File: src/rtl/jmp_br_jalr_mux.sv
// -----------------------------------------------------------------------------
// jmp_br_jalr_mux
//
// Purpose:
//    Next-PC target select for the RV32 fetch stage. Chooses between the
//    branch/JAL target and the JALR target, then forwards the result to the
//    PC-source mux. This is a purely combinational 2:1 datapath mux with
//    zero-cycle latency. The clock and reset ports exist only so that every
//    core module has the same interface. No state is held.
//
// Parameters:
//    XLEN          datapath width of both targets and of the output
//    JALR_CLR_LSB  1: force bit 0 of the JALR path to 0 (RISC-V JALR rule)
//                  0: pass the JALR target through unchanged
//
// Ports:
//    clock                   in   1     core clock (not used by any logic)
//    reset                   in   1     async active-high reset (no state)
//    io_br_jmp               in   XLEN  branch / JAL target (PC + imm)
//    io_jalr                 in   XLEN  JALR target (rs1 + imm)
//    io_jmp_br_jalr_mux_sel  in   1     0: io_br_jmp, 1: JALR path
//    io_to_pc_mux            out  XLEN  selected target, to PC-source mux
// -----------------------------------------------------------------------------
module jmp_br_jalr_mux #(
   parameter int unsigned XLEN         = 32,
   parameter bit          JALR_CLR_LSB = 1'b0
) (
   input  logic            clock,
   input  logic            reset,
   input  logic [XLEN-1:0] io_br_jmp,
   input  logic [XLEN-1:0] io_jalr,
   input  logic            io_jmp_br_jalr_mux_sel,
   output logic [XLEN-1:0] io_to_pc_mux
);

   logic [XLEN-1:0] jalr_path;

   // When the LSB is cleared, the JALR target loses bit 0. The branch/JAL path
   // is never changed: this module does no alignment checks and raises no
   // exceptions.
   generate
      if (JALR_CLR_LSB) begin : g_jalr_clr
         assign jalr_path = {io_jalr[XLEN-1:1], 1'b0};
      end else begin : g_jalr_pass
         assign jalr_path = io_jalr;
      end
   endgenerate

   // The output depends only on the inputs. Reset does not affect it, so the
   // output keeps tracking the inputs while reset is asserted, and a reset
   // edge cannot cause a glitch of its own.
   always_comb begin
      // NOTE: assign the default first so that every path drives the output;
      // a branch that leaves the output unassigned would infer a latch.
      io_to_pc_mux = io_br_jmp;
      if (io_jmp_br_jalr_mux_sel) begin
         io_to_pc_mux = jalr_path;
      end
   end

   // Interface-only inputs (and the JALR bit that is dropped when the LSB is
   // cleared) are collected here, so that they are visibly intentional.
   logic unused_inputs;
   assign unused_inputs = &{1'b0, clock, reset, io_jalr[0]};

endmodule

File: config.mk
export PLATFORM = ihp-sg13g2
export DESIGN_NAME = jmp_br_jalr_mux
export DESIGN_NICKNAME = d
export VERILOG_FILES = /design/src/rtl/jmp_br_jalr_mux.sv
export SDC_FILE = /design/constraint.sdc
export NUM_CORES = 1
export LEC_CHECK = 0
export BUFFER_PORTS_ARGS = -buffer_cell sg13g2_buf_1
export CORE_AREA = 20 20 83 86
export DETAILED_ROUTE_END_ITERATION = 10
export DIE_AREA = 0 0 103 106
export PLACE_DENSITY_LB_ADDON = 0.1
export SETUP_SLACK_MARGIN = 0.2
export SYNTH_ARGS = -nofsm -noshare
export SYNTH_HDL_FRONTEND = slang
export SYNTH_SLANG_ARGS = --single-unit
File: constraint.sdc
create_clock -name vclk -period 0.8
set_input_delay 0.08 -clock vclk [all_inputs]
set_output_delay 0.08 -clock vclk [all_outputs]
set_load 0.05 [all_outputs]
Word level (Yosys, flattened, before mapping)
Cells that the tools add are included.
- register bits after elaboration: 0
- input bits: 67
- output and inout bits: 32
- logic and storage cells: 1
- muxes and demuxes: 1
- operator list (cell ; number):
    32-bit 2-to-1 mux ; 1

Logic depth before layout (Yosys ltp)
Gate-level depths: netlist (run 1).
- word-level depth: 1
- gate-level depth with buffers: 3

Worst setup path after synthesis (run 1)
OpenSTA, ideal clock, no wires.
- path kind: input port to output port
- start: input io_jmp_br_jalr_mux_sel
- end: output io_to_pc_mux[0]
- arrival time: 0.482 ns
- required time: 0.720 ns
- path slack: 0.238 ns
- stages on the path: 3
- path through: buf_16 -> buf_16 -> mux2_1
- cells in the longest elaborated chain, start to end: 1
- RTL lines (element ; RTL line ; RTL):
    from (decl) ; 32 ; input logic io_jmp_br_jalr_mux_sel,
    32-bit 2-to-1 mux ; 56 ; if (io_jmp_br_jalr_mux_sel) begin
    to (decl) ; 33 ; output logic [XLEN-1:0] io_to_pc_mux
No other way between the ends.

Final worst setup path (run 1)
- start: input io_jmp_br_jalr_mux_sel
- end: output io_to_pc_mux[15]
The elaborated chain is that of the path after synthesis.

==> results of run 1 <==
[what timing repair did]
item,4_1_cts,5_1_grt
setup buffers,0,1
resized for setup,16,3
setup endpoints to repair,32,23
[worst max-delay path, stage by stage]
cell	delay [ns]
buf_16	0.05
buf_16	0.07
buf_16	0.07
mux2_1	0.18
buf_8	0.10
[stage by stage]
step                power [mW]  instance area [µm²]  hold WS (ns)  std cells
finish                   0.691                 1960         0.405        136
floorplan                0.354                  766         0.323         36
global placement         0.648                 1810         0.404        135
detailed placement       0.652                 1810         0.407        135
CTS                      0.688                 1940         0.407        135
global route             0.718                 1960         0.414        136
[final timing paths]
kind	start	end	slack, ns
max	io_jmp_br_jalr_mux_sel	io_to_pc_mux[15]	0.16
min	io_jalr[25]	io_to_pc_mux[25]	0.41
[metal layers]
layer / track usage [%] / up-vias
Metal1: - / 337
Metal2: 16.0 / 306
Metal3: 7.14 / 6
Metal4: 0 / 0
Metal5: 0 / -
[power by group through the flow]
stage / Sequential (mW) / Clock [mW] / Combinational (mW)
floorplan: 0 / 0 / 0.354
global placement: 0 / 0 / 0.648
detailed placement: 0 / 0 / 0.652
CTS: 0 / 0 / 0.688
global route: 0 / 0 / 0.718
[cell families (layout without fill, tap and decap cells)]
kind of cell / count (synthesis) / after routing / synth area share (%)
buffers and inverters: 4 / 104 / 23.7
muxes: 32 / 32 / 76.3
[cell usage after synthesis (all sizes together)]
cell type | count | area (µm²)
buf | 4 | 181
mux2 | 32 | 584
[area by class of cell]
class / count / area (µm²)
timing repair buffer: 104 / 1380
multi-input combinational: 32 / 584
fill: 234 / 1810
==> impl_metrics.env, run 1 <==
export IMPL_n_clock_buffer=0
export IMPL_metal4WireLength_um=33
export IMPL_finalMaxSlewViolations=0
export IMPL_path_class="input port to output port"
export IMPL_synth_avg_cell_area_um2=21.3
export IMPL_required_ns=0.72
export IMPL_period_minus_slack_ns=0.641
export IMPL_worstHoldPathCells=3
export IMPL_seqPwrFrac_pct=0
export IMPL_grt_pass1_vias=704
export IMPL_grt_ovfl_total=0
export IMPL_top_layer="Metal4"
export IMPL_die_height_um=106
export IMPL_synth_seq_area_share_pct=0
export IMPL_worstPathArrival_ns=0.56
export IMPL_drive_gt1_share_pct=29.4
export IMPL_post_drt_wl_per_cell_um=33.4
export IMPL_holdBufCountCts=0
export IMPL_die_area_um2=10900
export IMPL_vdd_drop_max_mv=1.82
export IMPL_outcome="finished clean"
export IMPL_final_common_cell="buf_1"
export IMPL_routed_via_density=4.77
export IMPL_diodes=0
export IMPL_final_antenna_net_count=0
export IMPL_final_cell_mix="buf_1, mux2_1, buf_8, buf_16, buf_2"
export IMPL_syn_to_final_growth_pct=156
export IMPL_pg_seq_uw=0
export IMPL_period_share_pct=80.1
export IMPL_seq_cells=0
export IMPL_powerDensity_nw_per_um2=352
export IMPL_wl_metal2_mm=2.81
export IMPL_metal3_length_mm=1.70
export IMPL_antenna_found_initial=0
export IMPL_p_int_uw=364
export IMPL_drv_fanout=0
export IMPL_place_ws_ns=0.00929
export IMPL_netlist_instances=36
export IMPL_ys_types=3
export IMPL_power_switching_uw=327
export IMPL_area_sequential_um2=0
export IMPL_ys_warn_count=0
export IMPL_grt_max_degree=9
export IMPL_fin_setup_tns_ns=0
export IMPL_drcViolationCount=0
export IMPL_grt_pass1_wl_mm=6.25
export IMPL_grt_usage_pct=5.44
export IMPL_worstHoldPathType="input port to output port"
export IMPL_start_util_pct=20.3
export IMPL_critical_path_startpoint_type="input port"
export IMPL_fin_ws_ns=0.159
export IMPL_critPathCaptureType="output port"
export IMPL_nets=205
export IMPL_relSlewSlack_pct=91.2
export IMPL_post_route_util_pct=52.0
export IMPL_io_pins=99
export IMPL_n_tap_cell=0
export IMPL_numPortBuffers=97
export IMPL_drt_iter0_markers=13
export IMPL_hold_viol=0
export IMPL_leakagePower_nw=137
export IMPL_rsz0062_at_grt="true"
export IMPL_fmax_mhz=1560
export IMPL_drt_pass1_iter_count=4
export IMPL_drt_wl_total_mm=4.54
export IMPL_combinationalPowerShare_pct=100.0
export IMPL_powerComb_uw=691
export IMPL_fp_row_count=16
export IMPL_fp_coreArea_um2=3770
export IMPL_dieWidth_um=103
export IMPL_hpwl_mm=4.27
export IMPL_vias=649
export IMPL_p_sw_share_pct=47.4
export IMPL_worstPathMaxFanout=8
export IMPL_worstMarginPinSlew_ns=0.222
export IMPL_max_cap_violations=0
export IMPL_synth_area_um2=766
export IMPL_power_top_group="combinational cells"
export IMPL_place_congestion=0.635
export IMPL_syn_nets=103
export IMPL_setup_viol=0
Note: power is estimated with default switching activity, not from simulation.
==> inputs of run 2 (changes only) <==
- ABC_AREA: not set -> 1
==> impl_metrics.env, run 2 <==
export IMPL_nets=276
export IMPL_start_util_pct=31.8
export IMPL_n_tap_cell=0
export IMPL_drt_wl_total_mm=4.87
export IMPL_numPortBuffers=97
export IMPL_ys_warn_count=0
export IMPL_worstHoldPathCells=4
export IMPL_synth_top_cell_area_share_pct=54.4
export IMPL_leakagePower_nw=110
export IMPL_outcome="finished clean"
export IMPL_rsz0062_at_grt="true"
export IMPL_synthMuxAreaShare_pct=0
export IMPL_drv_fanout=0
export IMPL_hpwl_mm=4.24
export IMPL_path_cells="buf_16, buf_16, inv_16, buf_16, nand2_2, nand2_2, buf_8"
export IMPL_die_area_um2=10900
export IMPL_period_share_pct=73.3
export IMPL_post_drt_wl_per_cell_um=23.5
export IMPL_fmax_mhz=1710
export IMPL_path_class="input port to output port"
export IMPL_syn_to_final_growth_pct=124
export IMPL_seq_cells=0
export IMPL_final_antenna_net_count=0
export IMPL_grt_max_degree=9
export IMPL_synth_top_area_cell="nand2_2"
export IMPL_routed_via_density=4.20
export IMPL_metal4WireLength_um=22
export IMPL_synth_avg_cell_area_um2=11.5
export IMPL_synth_seq_area_share_pct=0
export IMPL_vdd_drop_max_mv=2.56
export IMPL_top_layer="Metal4"
export IMPL_synth_area_um2=1200
export IMPL_crit_top_cell="buf_16"
export IMPL_place_congestion=0.590
export IMPL_io_pins=99
export IMPL_max_cap_violations=0
export IMPL_critical_path_startpoint_type="input port"
export IMPL_diodes=0
export IMPL_synth_comb_area_leader="simple AND/OR/NAND/NOR gates"
export IMPL_grt_pass1_vias=934
export IMPL_hold_viol=0
export IMPL_yosys_area_share_simple_pct=76.1
export IMPL_worstPathArrival_ns=0.51
export IMPL_synth_compound_area_share_pct=0
export IMPL_p_sw_share_pct=48.6
export IMPL_power_top_group="combinational cells"
export IMPL_netlist_instances=104
export IMPL_die_height_um=106
export IMPL_combinationalPowerShare_pct=100.0
export IMPL_cp_slowest_stage_delay_ns=0.09
export IMPL_vias=869
export IMPL_area_sequential_um2=0
export IMPL_synthTopCellsByCount="nand2_2, nand2_1, buf_16, buf_8, inv_16"
export IMPL_power_switching_uw=406
export IMPL_powerComb_uw=835
export IMPL_critPathCaptureType="output port"
export IMPL_setup_viol=0
export IMPL_grt_ovfl_total=0
export IMPL_worstPathMaxFanout=8
export IMPL_final_common_cell="nand2_2"
export IMPL_metal3_length_mm=2.08
export IMPL_yosys_top_cells_area="nand2_2, nand2_1, buf_16, buf_8, inv_16"
export IMPL_fp_coreArea_um2=3770
export IMPL_seqPwrFrac_pct=0
export IMPL_finalMaxSlewViolations=0
export IMPL_syn_nets=171
export IMPL_relSlewSlack_pct=97.6
export IMPL_slowest_stage="buf_8"
export IMPL_fillers=173
export IMPL_grt_pass1_wl_mm=6.93
export IMPL_dieWidth_um=103
export IMPL_synth_xor_area_share_pct=0
export IMPL_period_minus_slack_ns=0.586
export IMPL_yosysMostFrequentCell="nand2_2"
export IMPL_drive_gt1_share_pct=55.6
export IMPL_drt_pass1_iter_count=4
export IMPL_drcViolationCount=0
export IMPL_holdBufCountCts=0
export IMPL_antenna_found_initial=0
export IMPL_grt_usage_pct=5.76
export IMPL_wl_metal2_mm=2.77
export IMPL_holdWs_ns=0.386
export IMPL_required_ns=0.72
export IMPL_worstHoldPathType="input port to output port"
export IMPL_final_cell_mix="nand2_2, buf_1, buf_8, nand2_1, buf_16"
export IMPL_n_clock_buffer=0
export IMPL_fin_setup_tns_ns=0
export IMPL_ys_types=5
export IMPL_worstMarginPinSlew_ns=0.0600
export IMPL_powerDensity_nw_per_um2=311
export IMPL_fp_row_count=16
export IMPL_pg_seq_uw=0
export IMPL_p_int_uw=429
export IMPL_drt_iter0_markers=11
==> run 2: layer usage <==
metal | track usage [%] | vias up
Metal3 | 8.62 | 2
Metal2 | 15.4 | 355
Metal1 | - | 512
Metal4 | 0 | 0
Metal5 | 0 | -
==> run 2: power by group through the flow <==
stage | Combinational, mW | Clock, mW | Sequential [mW]
4_1_cts | 0.794 | 0 | 0
3_5_place_dp | 0.740 | 0 | 0
2_1_floorplan | 0.398 | 0 | 0
3_3_place_gp | 0.731 | 0 | 0
5_1_grt | 0.876 | 0 | 0
==> run 2: kinds of logic after synthesis <==
family                 after synthesis
buffers and inverters                8
and+or+nand+nor                     96
==> run 2: stage by stage <==
| stage | setup slack (ns) | instance area (µm²) | power, mW | std cells | util, % |
|---|---|---|---|---|---|
| floorplan | 0.225 | 1200 | 0.398 | 104 | - |
| global placement | 0.0707 | 2290 | 0.731 | 204 | 60.8 |
| detailed placement | 0.0405 | 2290 | 0.740 | 204 | 60.8 |
| CTS | 0.200 | 2500 | 0.794 | 206 | 66.3 |
| global route | 0.186 | 2690 | 0.876 | 207 | 71.2 |
| finish | 0.214 | 2690 | 0.835 | 207 | 71.2 |
==> run 2: area by class of cell <==
type / count / area (µm²) / area share, %
multi-input cells: 96 / 943 / 35.1
repair buffers: 110 / 1710 / 63.6
inverters: 1 / 34.5 / 1.28
==> run 2: critical path: cells and delay by family <==
family | cells | cell delay [ns]
simple gates | 2 | 0.08
buf+inv | 5 | 0.34
==> run 2: final timing paths <==
check | startpoint | end | slack [ns]
worst max-delay path | io_jmp_br_jalr_mux_sel | io_to_pc_mux[18] | 0.21
worst min-delay path | io_br_jmp[4] | io_to_pc_mux[4] | 0.39
==> run 2: what timing repair did <==
item                       CTS  global route
hold endpoints to repair     0             0
pin swaps                    0             6
setup buffers                2             1
gates resized for setup     24            13
setup endpoints to repair   30            30
